### src/rtl/mux_sched_pkg.sv
// rtl/mux_sched_pkg.sv - shared types and constants for the round-robin mux scheduler
package mux_sched_pkg;

  localparam int NUM_REQ = 4;
  localparam int SLOT_W  = 4;

  // Starting from 3 makes requester 0 the first winner after reset.
  localparam logic [1:0] LAST_RST = 2'd3;

  typedef enum logic [1:0] {
    IDLE    = 2'd0,
    GRANT   = 2'd1,
    RELEASE = 2'd2
  } state_t;

  function automatic logic [NUM_REQ-1:0] onehot(input logic [1:0] idx);
    onehot = NUM_REQ'(1) << idx;
  endfunction

endpackage

### src/rtl/mux_sched_if.sv
// rtl/mux_sched_if.sv - tile pin bundle shared by the scheduler and its driver
interface mux_sched_if;

  logic [7:0] ui_in;
  logic [7:0] uio_in;
  logic [7:0] uo_out;
  logic [7:0] uio_out;
  logic [7:0] uio_oe;

  modport slave (
    input  ui_in,
    input  uio_in,
    output uo_out,
    output uio_out,
    output uio_oe
  );

  modport master (
    output ui_in,
    output uio_in,
    input  uo_out,
    input  uio_out,
    input  uio_oe
  );

endinterface

### src/rtl/mux_sched_rr_pick.sv
// rtl/mux_sched_rr_pick.sv - combinational round-robin picker starting after the last winner
module mux_sched_rr_pick
  import mux_sched_pkg::*;
(
  input  logic [NUM_REQ-1:0] req,
  input  logic [1:0]         last,
  output logic [1:0]         winner,
  output logic               any
);

  logic [1:0] idx;

  // The previous winner is visited last, so it only wins when nobody else asks.
  always_comb begin
    winner = last;
    any    = 1'b0;
    idx    = last;
    for (int k = 1; k <= NUM_REQ; k++) begin
      idx = last + 2'(k);
      if (!any && req[idx]) begin
        winner = idx;
        any    = 1'b1;
      end
    end
  end

endmodule

### src/rtl/tt_um_safana_mux_sched.sv
// rtl/tt_um_safana_mux_sched.sv - scheduler FSM, slot counter and output registers
// Optional MUX_SCHED_PRIO_EN: requester 0 gets strict priority over the rotating 1..3.
module tt_um_safana_mux_sched
  import mux_sched_pkg::*;
(
  input  logic        clk,
  input  logic        rst_n,
  input  logic        ena,
  mux_sched_if.slave  pins
);

  logic [NUM_REQ-1:0] req;
  logic [NUM_REQ-1:0] dat;
  logic [SLOT_W-1:0]  slot_len;
  logic               unused_uio;

  assign req        = pins.ui_in[3:0];
  assign dat        = pins.ui_in[7:4];
  assign slot_len   = pins.uio_in[3:0];
  assign unused_uio = &{1'b0, pins.uio_in[7:4]};

  state_t             state, state_n;
  logic [NUM_REQ-1:0] gnt, gnt_n;
  logic [1:0]         sel, sel_n;
  logic               dout, dout_n;
  logic               busy, busy_n;
  logic [SLOT_W-1:0]  slot_cnt, cnt_n;
  logic [1:0]         last, last_n;

  logic [1:0]         winner;
  logic               any;

`ifdef MUX_SCHED_PRIO_EN
  logic [1:0] rr_winner;
  logic       rr_any;

  // Requester 0 is masked out of the rotation and overrides it when asserted.
  mux_sched_rr_pick u_pick (
    .req    ({req[3:1], 1'b0}),
    .last   (last),
    .winner (rr_winner),
    .any    (rr_any)
  );

  assign winner = req[0] ? 2'd0 : rr_winner;
  assign any    = req[0] | rr_any;
`else
  mux_sched_rr_pick u_pick (
    .req    (req),
    .last   (last),
    .winner (winner),
    .any    (any)
  );
`endif

  always_ff @(posedge clk or negedge rst_n) begin
    if (!rst_n) begin
      state    <= IDLE;
      gnt      <= '0;
      sel      <= '0;
      dout     <= 1'b0;
      busy     <= 1'b0;
      slot_cnt <= '0;
      last     <= LAST_RST;
    end else begin
      state    <= state_n;
      gnt      <= gnt_n;
      sel      <= sel_n;
      dout     <= dout_n;
      busy     <= busy_n;
      slot_cnt <= cnt_n;
      last     <= last_n;
    end
  end

  always_comb begin
    state_n = state;
    gnt_n   = gnt;
    sel_n   = sel;
    dout_n  = dout;
    busy_n  = busy;
    cnt_n   = slot_cnt;
    last_n  = last;

    if (!ena) begin
      state_n = IDLE;
      gnt_n   = '0;
      dout_n  = 1'b0;
      busy_n  = 1'b0;
    end else begin
      case (state)
        IDLE: begin
          gnt_n  = '0;
          dout_n = 1'b0;
          busy_n = 1'b0;
          if (any) begin
            state_n = GRANT;
            gnt_n   = onehot(winner);
            sel_n   = winner;
            last_n  = winner;
            cnt_n   = slot_len;
            busy_n  = 1'b1;
            dout_n  = dat[winner];
          end
        end
        GRANT: begin
          busy_n = 1'b1;
          if (slot_cnt == '0 || !req[sel]) begin
            state_n = RELEASE;
            gnt_n   = '0;
            dout_n  = 1'b0;
            cnt_n   = '0;
          end else begin
            dout_n = dat[sel];
            cnt_n  = slot_cnt - SLOT_W'(1);
          end
        end
        RELEASE: begin
          state_n = IDLE;
          gnt_n   = '0;
          dout_n  = 1'b0;
          busy_n  = 1'b0;
        end
        default: begin
          state_n = IDLE;
          gnt_n   = '0;
          dout_n  = 1'b0;
          busy_n  = 1'b0;
        end
      endcase
    end
  end

  assign pins.uo_out  = {busy, dout, sel, gnt};
  assign pins.uio_out = 8'h00;
  assign pins.uio_oe  = 8'h00;

endmodule

### src/flat_wrapper.sv
// flat-port wrapper written by rule: the top's interface ports become plain ports
module tt_um_safana_mux_sched_flat import mux_sched_pkg::*;
  (clk, rst_n, ena, pins_ui_in, pins_uio_in, pins_uo_out, pins_uio_out, pins_uio_oe);
  mux_sched_if pins_i ();
  input  logic clk;
  input  logic rst_n;
  input  logic ena;
  input wire logic [$bits(pins_i.ui_in)-1:0] pins_ui_in;
  input wire logic [$bits(pins_i.uio_in)-1:0] pins_uio_in;
  output wire logic [$bits(pins_i.uo_out)-1:0] pins_uo_out;
  output wire logic [$bits(pins_i.uio_out)-1:0] pins_uio_out;
  output wire logic [$bits(pins_i.uio_oe)-1:0] pins_uio_oe;
  assign pins_i.ui_in = pins_ui_in;
  assign pins_i.uio_in = pins_uio_in;
  assign pins_uo_out = pins_i.uo_out;
  assign pins_uio_out = pins_i.uio_out;
  assign pins_uio_oe = pins_i.uio_oe;
  tt_um_safana_mux_sched u_core (.clk(clk), .rst_n(rst_n), .ena(ena), .pins(pins_i));
endmodule
### config.mk
export PLATFORM = ihp-sg13g2
export DESIGN_NAME = tt_um_safana_mux_sched_flat
export DESIGN_NICKNAME = d
export VERILOG_FILES = /design/src/rtl/mux_sched_pkg.sv /design/src/rtl/mux_sched_if.sv /design/src/rtl/mux_sched_rr_pick.sv /design/src/rtl/tt_um_safana_mux_sched.sv /design/src/flat_wrapper.sv
export SDC_FILE = /design/constraint.sdc
export NUM_CORES = 1
export LEC_CHECK = 0
export ABC_AREA = 1
export BUFFER_PORTS_ARGS = -buffer_cell sg13g2_buf_2
export CORE_UTILIZATION = 35
export CTS_BUF_LIST = sg13g2_buf_4 sg13g2_buf_8 sg13g2_buf_16
export DETAILED_ROUTE_END_ITERATION = 12
export GPL_TIMING_DRIVEN = 0
export PLACE_DENSITY = 0.63
export SYNTH_ARGS = -nofsm -noshare
export SYNTH_HDL_FRONTEND = slang
export SYNTH_SLANG_ARGS = --single-unit
### constraint.sdc
create_clock -name clk -period 3 [get_ports clk]
set_clock_uncertainty 0.15 [all_clocks]
set_input_delay 0.3 -clock clk [delete_from_list [all_inputs] [get_ports clk]]
set_output_delay 0.3 -clock clk [all_outputs]
set_load 0.01 [all_outputs]
# Word level (Yosys, flattened, before mapping)
# Index checks and enable logic that the tools add are counted.
# word_totals
latch_bits	0
out_inout_bits	24
rom_bits	0
inputBits	19
mem_bits_rw	0
reg_bits	16
mem_count	0
# op_classes
n_addsub	4
div	0
shifts	1
n_eq_ne	4
n_reduce_logical	14
n_lt_le_gt_ge	6
mul	0
n_mux	40
bitwise	0
# op_table
cell	n
two-way mux 4 bit	5
less-than comparator 2 x 3 -> 1 bit, second input constant	6
two-way mux 1 bit	16
one-hot mux 4 bit (2 select lines)	2
binary-select mux 1 bit (select 2 bit)	7
two-way mux 2 bit	7
inequality test 3 x 2 -> 1 bit, second input constant	2
AND reduction 3 bit	2
adder 2 bit, second input constant	2
logical NOT 1 bit	4
logical NOT 4 bit	1
one-hot mux 1 bit (2 select lines)	2
one-hot mux 2 bit (2 select lines)	1
<< shifter 1 x 2 -> 4 bit, first input constant	1
subtractor 4 x 1 -> 4 bit, second input constant	1
logical AND 1 bit	3
adder 2 x 1 -> 2 bit, second input constant	1
== test 2 x 1 -> 1 bit, second input constant	1
logical NOT 2 bit	1
inequality test 2 x 1 -> 1 bit, second input constant	1
AND reduction 2 bit	1
nonzero test 2 bit	1
logical OR 1 bit	1

# Longest topological paths before layout
# Gate-level depths: netlist of run 1.
# depth
depth_word	18
mapped_depth	16

# Cells and area by module
# A second synthesis of run 1 with hierarchy kept.
# hier_totals
cells_unflattened	161
area_unflattened_um2	2095.4
# by_module_without_submodules
mod	area_per_inst_um2	n_inst	seq_area_each_um2	cells_per_inst
tt_um_safana_mux_sched	1667.2	1	783.8	121
mux_sched_rr_pick	428.2	1	0.0	40

# Worst setup path before layout of run 1
# OpenSTA, ideal clock, no wires.
# synth_path
path_type	input port to flip-flop
startpoint	in pins_ui_in[0]
endpoint	reg u_core.dout
arrival_ps	1079
setup_ps	116
setup_slack_ps	1655
stages	12
cell_sequence	inv_1 > nor2_2 > nor2_2 > nand2_1 > a21oi_2 > xnor2_1 > nand2_2 > nor2_2 > nor2_1 > nand2_1 > nand2_1 > nand2_1
# synth_via
elab_chain_len	17
elab_cells_between_ends	32
# synth_lines
element	line_no	text
from (decl)	flat_wrapper.sv:8	input wire logic [$bits(pins_i.ui_in)-1:0] pins_ui_in;
binary-select mux 1 bit (select 2 bit)	mux_sched_rr_pick.sv:20	if (!any && req[idx]) begin
two-way mux 1 bit (implied by the code)	mux_sched_rr_pick.sv:20	
two-way mux 1 bit	mux_sched_rr_pick.sv:20	
logical NOT 1 bit	mux_sched_rr_pick.sv:20	
logical AND 1 bit	mux_sched_rr_pick.sv:20	
two-way mux 1 bit	mux_sched_rr_pick.sv:20	
logical NOT 1 bit	mux_sched_rr_pick.sv:20	
logical AND 1 bit	mux_sched_rr_pick.sv:20	
(+2 left out)	n/a	
logical AND 1 bit	mux_sched_rr_pick.sv:20	
two-way mux 2 bit	mux_sched_rr_pick.sv:20	
binary-select mux 1 bit (select 2 bit)	tt_um_safana_mux_sched.sv:103	dout_n = dat[winner];
two-way mux 1 bit (implied by the code)	tt_um_safana_mux_sched.sv:103	
two-way mux 1 bit	tt_um_safana_mux_sched.sv:96	if (any) begin
one-hot mux 1 bit (2 select lines) (*)	tt_um_safana_mux_sched.sv:91	case (state)
two-way mux 1 bit (*)	tt_um_safana_mux_sched.sv:85	if (!ena) begin
via u_core.dout_n	tt_um_safana_mux_sched.sv:25	logic dout, dout_n;
to (signal assigned)	tt_um_safana_mux_sched.sv:69	dout <= dout_n;
to (decl)	tt_um_safana_mux_sched.sv:25	
# Mark *: on every way through the listed nets, which the timed path passes. The rest lies on a longest branch. The select of a mux whose other input is x is not followed.
# A chain may end at the register's enable or synchronous reset.

# Worst setup path after layout of run 1
# layout_path
startpoint	reg u_core.last[0]
endpoint	reg u_core.gnt[1]
# layout_via
elab_chain_len	17
elab_cells_between_ends	29
# layout_lines
element	line_no	text
from (decl)	tt_um_safana_mux_sched.sv:28	logic [1:0] last, last_n;
from (signal assigned)	tt_um_safana_mux_sched.sv:72	last <= last_n;
adder 2 x 1 -> 2 bit	mux_sched_rr_pick.sv:19	idx = last + 2'(k);
binary-select mux 1 bit (select 2 bit)	mux_sched_rr_pick.sv:20	
two-way mux 1 bit (implied by the code)	mux_sched_rr_pick.sv:20	
two-way mux 1 bit	mux_sched_rr_pick.sv:20	
logical NOT 1 bit	mux_sched_rr_pick.sv:20	
logical AND 1 bit	mux_sched_rr_pick.sv:20	
two-way mux 1 bit	mux_sched_rr_pick.sv:20	
logical NOT 1 bit	mux_sched_rr_pick.sv:20	
logical AND 1 bit	mux_sched_rr_pick.sv:20	
two-way mux 1 bit	mux_sched_rr_pick.sv:20	
logical NOT 1 bit	mux_sched_rr_pick.sv:20	
logical AND 1 bit	mux_sched_rr_pick.sv:20	
two-way mux 2 bit	mux_sched_rr_pick.sv:20	
<< shifter 1 x 2 -> 4 bit	mux_sched_pkg.sv:17	onehot = NUM_REQ'(1) << idx;
two-way mux 4 bit (*)	tt_um_safana_mux_sched.sv:96	
one-hot mux 4 bit (2 select lines) (*)	tt_um_safana_mux_sched.sv:91	
two-way mux 4 bit (*)	tt_um_safana_mux_sched.sv:85	
to (signal assigned)	tt_um_safana_mux_sched.sv:67	gnt <= gnt_n;
to (decl)	tt_um_safana_mux_sched.sv:23	logic [NUM_REQ-1:0] gnt, gnt_n;
# Every way passes the cells marked *; elsewhere a longest branch is shown, timed or not. The select of a mux whose other input is x is not followed.

==> results of run 1 <==
==> registers in the layout (all words and copies together) (netlist names) <==
signal,cells
u_core.gnt,4
u_core.slot_cnt,4
u_core.last,2
u_core.sel,2
u_core.state,2
u_core.busy,1
u_core.dout,1
==> Yosys cell counts (all sizes together) <==
master and n:
a21o 5, a21oi 9, a22oi 4, buf 20, dfrbpq 16, inv 22
nand2 34, nand3 6, nand4 1, nor2 22, nor2b 1, nor3 7
o21ai 9, tielo 1, xnor2 5, xor2 1
==> stage by stage <==
stage                     power [W]  instances  cell area (µm²)  worst slack, ns
after floorplan            0.000881        178             2220             1.65
after global placement      0.00101        200             2420             1.40
final                       0.00111        209             2520             1.05
after CTS                   0.00112        209             2520             1.04
after detailed placement    0.00101        204             2450             1.04
after global routing        0.00120        209             2520            0.897
==> final cells by class <==
type | count | area, µm² | share of cell area, %
multi-input cells | 104 | 991 | 39.3
flip-flops and latches | 16 | 784 | 31.1
repair buffers | 26 | 229 | 9.07
plain buffers | 20 | 191 | 7.56
inverters | 22 | 138 | 5.47
tie cells | 16 | 116 | 4.61
clock buffers | 5 | 72.6 | 2.88
==> routing by layer <==
metal	vias up	wire length (µm)	GRT usage, %
Metal4	0	47	0
Metal1	586	-	-
Metal5	-	0	0
Metal3	12	1700	7.66
Metal2	435	2080	10.6
==> worst max-delay path: stages (launching register included) <==
cell and delay (ns):
dfrbpq_1 0.21, buf_16 0.09, buf_1 0.24, xnor2_1 0.21, nand2_2 0.09, nand2_2 0.05
a21oi_2 0.05, nand3_1 0.06, nand2_2 0.13, nor2_2 0.17, inv_4 0.04, buf_1 0.16
nor3_2 0.10, a21o_1 0.09
==> kinds of logic after synthesis <==
kind of cell	count (synthesis)	synth area share, %
AOI/OAI and AO/OA	27	13.1
buffers and inverters	42	15.6
DFF	16	37.1
xor gates and xnor gates	6	4.13
other	1	0.344
and+or+nand+nor	71	29.8
==> final timing paths <==
kind	from	to	cells after the start
setup / recovery	u_core.last[0]	u_core.gnt[1]	13
hold / removal	u_core.slot_cnt[2]	u_core.slot_cnt[2]	2
setup reg to reg	u_core.last[0]	u_core.gnt[1]	13
hold reg to reg	u_core.slot_cnt[2]	u_core.slot_cnt[2]	2
max in group asynchronous	rst_n	u_core.gnt[0]	2
min in group asynchronous	rst_n	u_core.slot_cnt[1]	2
==> report_power, final <==
group	switching, W	internal, W
Sequential	0.0000392	0.000411
Combinational	0.000328	0.000231
Clock	0.0000433	0.0000609
==> flow_summary.json, run 1 <==
{
  "cts_setup_buffers": 0,
  "dpl.hpwl_mm": 3.18,
  "rows": 20,
  "fin_crit_ns": 1.95,
  "fin_tns_setup_ns": 0,
  "slew_viol_final": 0,
  "cts_tree": "done",
  "cp_max_fo": 8,
  "pin_count": 43,
  "grt_overflow": 0,
  "via_per_inst": 4.94,
  "die_y_um": 113,
  "hp-class": "reg -> reg",
  "fill_cells": 394,
  "ant_nets": 0,
  "port_buffers": 22,
  "worstPathArrival_ns": 1.87,
  "dieArea_um2": 12700,
  "post_drt_wl_per_cell_um": 18.3,
  "clk_pin_slew_worst_paths_ns": 0.03,
  "hold_viol_final": 0,
  "yosysWarnings": 1,
  "yosys-top-cells-area": "dfrbpq_1, nand2_1, buf_1, nor2_2, inv_1",
  "clockBufferDepth": 2,
  "drt_wl_total_mm": 3.83,
  "postCtsHoldBufs": 0,
  "gp_routability_congestion": 0.505,
  "drc": 0,
  "yosysUniqueCellTypes": 24,
  "maxSlewHeadroom_pct": 89.1,
  "ir_drop_mv": 2.98,
  "antenna_found_initial": 0,
  "core_area_um2": 5840,
  "grt_pass1_vias": 1094,
  "tapCellCount": 0,
  "synth-seq-area-share_pct": 37.1,
  "worst_slew_pin_slew_ns": 0.273,
  "start_util_pct": 36.1,
  "drv_fanout": 0,
  "numCtsBuffers": 5,
  "ys_ff_latch": 16,
  "clock_latency_ns": 0.18,
  "h-tree-depth": 2,
  "end_kind": "flip-flop",
  "grt_max_degree": 9,
  "whs_ns": 0.142,
  "leakage_nw": 215,
  "drtIter0Drc": 27,
  "via_count": 1033,
  "area_growth_pct": 19.4,
  "grt.total_usage_pct": 4.49,
  "dr.pass1.iters": 5,
  "diodes": 0,
  "power-per-cell-area_nw_per_um2": 441,
  "fmax_mhz": 512,
  "setup_viol": 0,
  "synth_top_area_share_pct": 37.1,
  "die_w_um": 113,
  "cts_num_sinks": 16,
  "final_nets": 230,
  "status": "completed",
  "yosys.area.top_type": "dfrbpq_1",
  "drive_gt1_share_pct": 24.9,
  "post-route-util_pct": 43.1,
  "most-common-layout-cells": "nand2_1, buf_1, buf_2",
  "synthCells": 163,
  "grt_pass1_wl_mm": 6.28,
  "cts-root-buf": "buf_4",
  "post_cts_resized": 0,
  "final_common_cell": "nand2_1",
  "critPathRequiredTime_ns": 2.91,
  "syn_area_per_cell_um2": 12.9,
  "timing.final.crit_share_pct": 65.2,
  "crit_type": "reg -> reg",
  "rsz0062_at_grt": "false",
  "r2r_slack_ns": 1.05,
  "drv_cap": 0,
  "cp-start-kind": "flip-flop",
  "synth_area_um2": 2110
}
No activity file was read; power rests on OpenSTA's default activity.
==> run 2, diff against run 1 <==
PLACE_DENSITY = 0.65   (was 0.63)
clock period = 1.63 ns   (was 3 ns; I/O delays follow)
==> flow_summary.json, run 2 (synthesis results as in run 1) <==
{
  "status": "completed",
  "final_nets": 240,
  "worst_slew_pin_slew_ns": 0.232,
  "power-per-cell-area_nw_per_um2": 850,
  "pin_count": 43,
  "critPathRequiredTime_ns": 1.55,
  "drv_fanout": 0,
  "fin_area_um2": 2640,
  "clockBufferDepth": 2,
  "grt_pass1_vias": 1077,
  "dpl.hpwl_mm": 3.21,
  "final_common_cell": "buf_1",
  "tapCellCount": 0,
  "antenna_found_initial": 0,
  "slowest_stage": "dfrbpq_2",
  "setup_viol": 0,
  "cp_max_fo": 8,
  "area_growth_pct": 25.2,
  "drt_wl_total_mm": 4.02,
  "crit_family": "simple AND/OR/NAND/NOR gates",
  "grtUsagemetal4_pct": 0,
  "hold_viol_final": 0,
  "most-common-layout-cells": "buf_1, nand2_1, buf_2",
  "cts_tree": "done",
  "die_y_um": 113,
  "core_area_um2": 5840,
  "hp-class": "in -> reg",
  "ant_nets": 0,
  "grt-busiest-layer": "Metal2",
  "clk_pin_slew_worst_paths_ns": 0.04,
  "fin_crit_ns": 1.51,
  "cpPeakStageDelay_ns": 0.22,
  "grt_pass1_wl_mm": 6.28,
  "placed_cell_area_um2": 2450,
  "cts_num_sinks": 16,
  "via_count": 1083,
  "grt_max_degree": 9,
  "dr.pass1.iters": 4,
  "leakage_nw": 207,
  "ir_drop_mv": 14.1,
  "port_buffers": 22,
  "crit_buf_inv": 4,
  "worstPathArrival_ns": 1.43,
  "die_w_um": 113,
  "numCtsBuffers": 5,
  "dieArea_um2": 12700,
  "diodes": 0,
  "reg_top3": "u_core.gnt: 4 flops, u_core.slot_cnt: 4 flops",
  "rows": 20,
  "drc": 0,
  "h-tree-depth": 2,
  "fin_tns_setup_ns": 0,
  "timing.final.crit_share_pct": 92.7,
  "fill_cells": 388,
  "gr-usage-metal2_pct": 11.7,
  "dp_cells": 204,
  "cp-start-kind": "flip-flop",
  "start_util_pct": 36.1,
  "fmax_mhz": 662,
  "clock_latency_ns": 0.18,
  "whs_ns": 0.0177,
  "crit_chain": "buf_16 > xor2_1 > nor2_1 > nor2_2 > nand2_2 > nand3_1 > nand3_1 > buf_4 > buf_4 > buf_2 > nor3_2 > a21o_1",
  "slew_viol_final": 0,
  "post_drt_wl_per_cell_um": 18.3,
  "end_kind": "flip-flop",
  "crit_type": "reg -> reg",
  "maxSlewHeadroom_pct": 90.8,
  "fin_cells": 219,
  "grt.total_usage_pct": 4.59,
  "gp_routability_congestion": 0.491,
  "drive_gt1_share_pct": 28.3,
  "metal3_usage_pct": 7.22,
  "cts-root-buf": "buf_4",
  "drv_cap": 0,
  "via_per_inst": 4.95,
  "grt_overflow": 0,
  "drtIter0Drc": 93
}
## run 2: worst paths after layout
path	from	cells after the start	slack, ns	end
worst max-delay path	u_core.last[0]	12	0.12	u_core.gnt[1]
worst min-delay path	pins_uio_in[3]	2	0.02	u_core.slot_cnt[3]
worst max register to register	u_core.last[0]	12	0.12	u_core.gnt[1]
worst min register to register	u_core.slot_cnt[2]	2	0.14	u_core.slot_cnt[2]
max in group asynchronous	rst_n	4	0.41	u_core.busy
min in group asynchronous	rst_n	2	0.37	u_core.state[0]
## run 2: power by group
part	internal, W	switching (W)	total [W]
clock	0.000112	0.0000895	0.000202
sequential	0.000758	0.0000757	0.000834
combinational	0.000540	0.000670	0.00121
## run 2: layer usage
| metal | wire, µm | up-vias |
|---|---|---|
| Metal1 | - | 608 |
| Metal2 | 2260 | 459 |
| Metal3 | 1660 | 14 |
| Metal4 | 90 | 2 |
| Metal5 | 6 | - |
## run 2: metrics by stage
| step | worst slack, ns | utilization [%] | power, W |
|---|---|---|---|
| 3_3_place_gp | 0.102 | 41.4 | 0.00185 |
| 6_report | 0.120 | 45.2 | 0.00225 |
| 2_1_floorplan | 0.295 | - | 0.00162 |
| 4_1_cts | 0.0172 | 44.1 | 0.00212 |
| 3_5_place_dp | -0.304 | 41.9 | 0.00186 |
| 5_1_grt | -0.0200 | 45.2 | 0.00242 |
## run 2: repair_timing
action | in CTS | in global routing
hold buffers | 1 | 0
setup buffers | 4 | 6
endpoints found under the setup margin | 11 | 10
gates resized for setup | 4 | 8
cloned | 0 | 0
hold endpoints to repair | 1 | 0
pin swaps | 3 | 9
## run 2: cell type report
cell class / instances / area [µm²] / share of cell area [%]
Buffer: 19 / 145 / 5.49
Clock buffer: 5 / 72.6 / 2.75
Inverter: 22 / 138 / 5.22
Sequential cell: 16 / 786 / 29.7
Multi-Input combinational cell: 104 / 1020 / 38.5
Timing Repair Buffer: 37 / 368 / 13.9
Tie cell: 16 / 116 / 4.40
==> run 3, diff against run 2 <==
PLACE_DENSITY = 0.63   (was 0.65)
clock period = 1.6 ns   (was 1.63 ns; I/O delays follow)
==> flow_summary.json, run 3 (synthesis results as in run 1) <==
{
  "status": "completed",
  "grt.total_usage_pct": 4.67,
  "worst_slew_pin_slew_ns": 0.241,
  "grt_pass1_wl_mm": 6.53,
  "slew_viol_final": 0,
  "diodes": 0,
  "final_nets": 240,
  "dpl.hpwl_mm": 3.18,
  "cts_num_sinks": 16,
  "start_util_pct": 36.1,
  "drive_gt1_share_pct": 27.9,
  "critPathRequiredTime_ns": 1.52,
  "cp_max_fo": 8,
  "fmax_mhz": 682,
  "reg_top3": "u_core.gnt: 4 flops, u_core.slot_cnt: 4 flops",
  "setup_viol": 0,
  "fin_tns_setup_ns": 0,
  "post-place-ws_ns": -0.357,
  "clk_pin_slew_worst_paths_ns": 0.04,
  "numCtsBuffers": 5,
  "drv_fanout": 0,
  "drv_cap": 0,
  "power-per-cell-area_nw_per_um2": 863,
  "power_frac_seq_pct": 37.5,
  "final_common_cell": "buf_1",
  "h-tree-depth": 2,
  "crit_type": "reg -> reg",
  "grt_max_degree": 9,
  "holdPathStages": 2,
  "maxSlewHeadroom_pct": 90.4,
  "cts-root-buf": "buf_4",
  "pin_count": 43,
  "drt_wl_total_mm": 4.04,
  "hold_viol_final": 0,
  "dp_cells": 204,
  "post-route-util_pct": 44.9,
  "cp-start-kind": "flip-flop",
  "tapCellCount": 0,
  "dieArea_um2": 12700,
  "switching_share_pct": 37.2,
  "drc": 0,
  "via_per_inst": 4.93,
  "most-common-layout-cells": "buf_1, nand2_1, buf_2",
  "port_buffers": 22,
  "fin_cells": 219,
  "p_switching_w": 0.000844,
  "dr.pass1.iters": 4,
  "cts_tree": "done",
  "pwr-share-comb_pct": 53.9,
  "fin_crit_ns": 1.47,
  "grt_pass1_vias": 1124,
  "clockBufferDepth": 2,
  "core_area_um2": 5840,
  "clock_latency_ns": 0.18,
  "whs_ns": 0.0220,
  "drtIter0Drc": 35,
  "die_y_um": 113,
  "timing.final.crit_share_pct": 91.7,
  "leakage_nw": 210,
  "rows": 20,
  "ir_drop_mv": 6.86,
  "rsz0062_at_grt": "false",
  "internal-power_w": 0.00142,
  "antenna_found_initial": 0,
  "fin_ws_ns": 0.133,
  "rr_worst_depth": 14,
  "via_count": 1080,
  "worstPathArrival_ns": 1.38,
  "gp_routability_congestion": 0.505,
  "area_growth_pct": 24.4,
  "grt_overflow": 0,
  "end_kind": "flip-flop",
  "die_w_um": 113,
  "power.share.clock_pct": 8.7,
  "hp-class": "in -> reg",
  "post_drt_wl_per_cell_um": 18.5,
  "ant_nets": 0
}
[run 3: changes by cell type in the layout (fill, tap and decap cells not counted), sizes merged]
cell / previous run / this run
buf: 60 / 61
dlygate4sd3: 1 / 0
[run 3: repair_timing]
item / in CTS / in global routing
setup buffers: 10 / 1
hold buffers: 0 / 0
pin swaps: 4 / 8
endpoints found under the setup margin: 11 / 11
resized for setup: 6 / 7
hold endpoints to repair: 0 / 0
[run 3: power by group through the flow]
stage / Combinational [W] / Sequential, W / Clock [W]
finish: 0.00122 / 0.000849 / 0.000197
global route: 0.00135 / 0.000867 / 0.000220
CTS: 0.00118 / 0.000849 / 0.000202
detailed placement: 0.00105 / 0.000852 / 0
global placement: 0.00103 / 0.000851 / 0
floorplan: 0.000808 / 0.000845 / 0
[run 3: layout make-up]
| class | instances | area [µm²] |
|---|---|---|
| Sequential cell | 16 | 786 |
| Fill cell | 392 | 3220 |
| Buffer | 19 | 145 |
| Timing Repair Buffer | 37 | 359 |
| Multi-Input combinational cell | 104 | 1010 |
| Inverter | 22 | 138 |
| Tie cell | 16 | 116 |
| Clock buffer | 5 | 72.6 |
[run 3: worst paths after layout]
path	slack (ns)	endpoint	from
worst max register to register	0.13	u_core.dout	u_core.last[0]
min in group asynchronous	0.25	u_core.last[0]	rst_n
worst min register to register	0.14	u_core.slot_cnt[2]	u_core.slot_cnt[2]
worst max-delay path	0.13	u_core.dout	u_core.last[0]
max in group asynchronous	1.00	u_core.gnt[0]	rst_n
worst min-delay path	0.02	u_core.slot_cnt[3]	pins_uio_in[3]
[run 3: metrics by stage]
step                      cell area [µm²]  power [W]
final                                2630    0.00227
after global routing                 2630    0.00244
after CTS                            2610    0.00223
after detailed placement             2450    0.00190
after global placement               2420    0.00189
after floorplan                      2220    0.00165
[run 3: metal layers]
layer	vias up	wire length, µm	part of all wire [%]	GRT usage, %
Metal2	459	2190	54	11.3
Metal1	606	-	-	-
Metal5	-	0	0	0
Metal3	15	1770	44	7.74
Metal4	0	81	2.0	0
[run 3: worst max-delay path, stage by stage (launching register included)]
cell and delay, ns:
dfrbpq_2 0.21, buf_16 0.09, xor2_1 0.16, nor2_2 0.07, nor2_2 0.07, nand2_1 0.06
nand3_1 0.04, nand3_1 0.09, buf_4 0.12, nand2_2 0.04, nor2_2 0.03, nor2_1 0.08
nand2_1 0.07, nand2_1 0.04, nand2_1 0.04
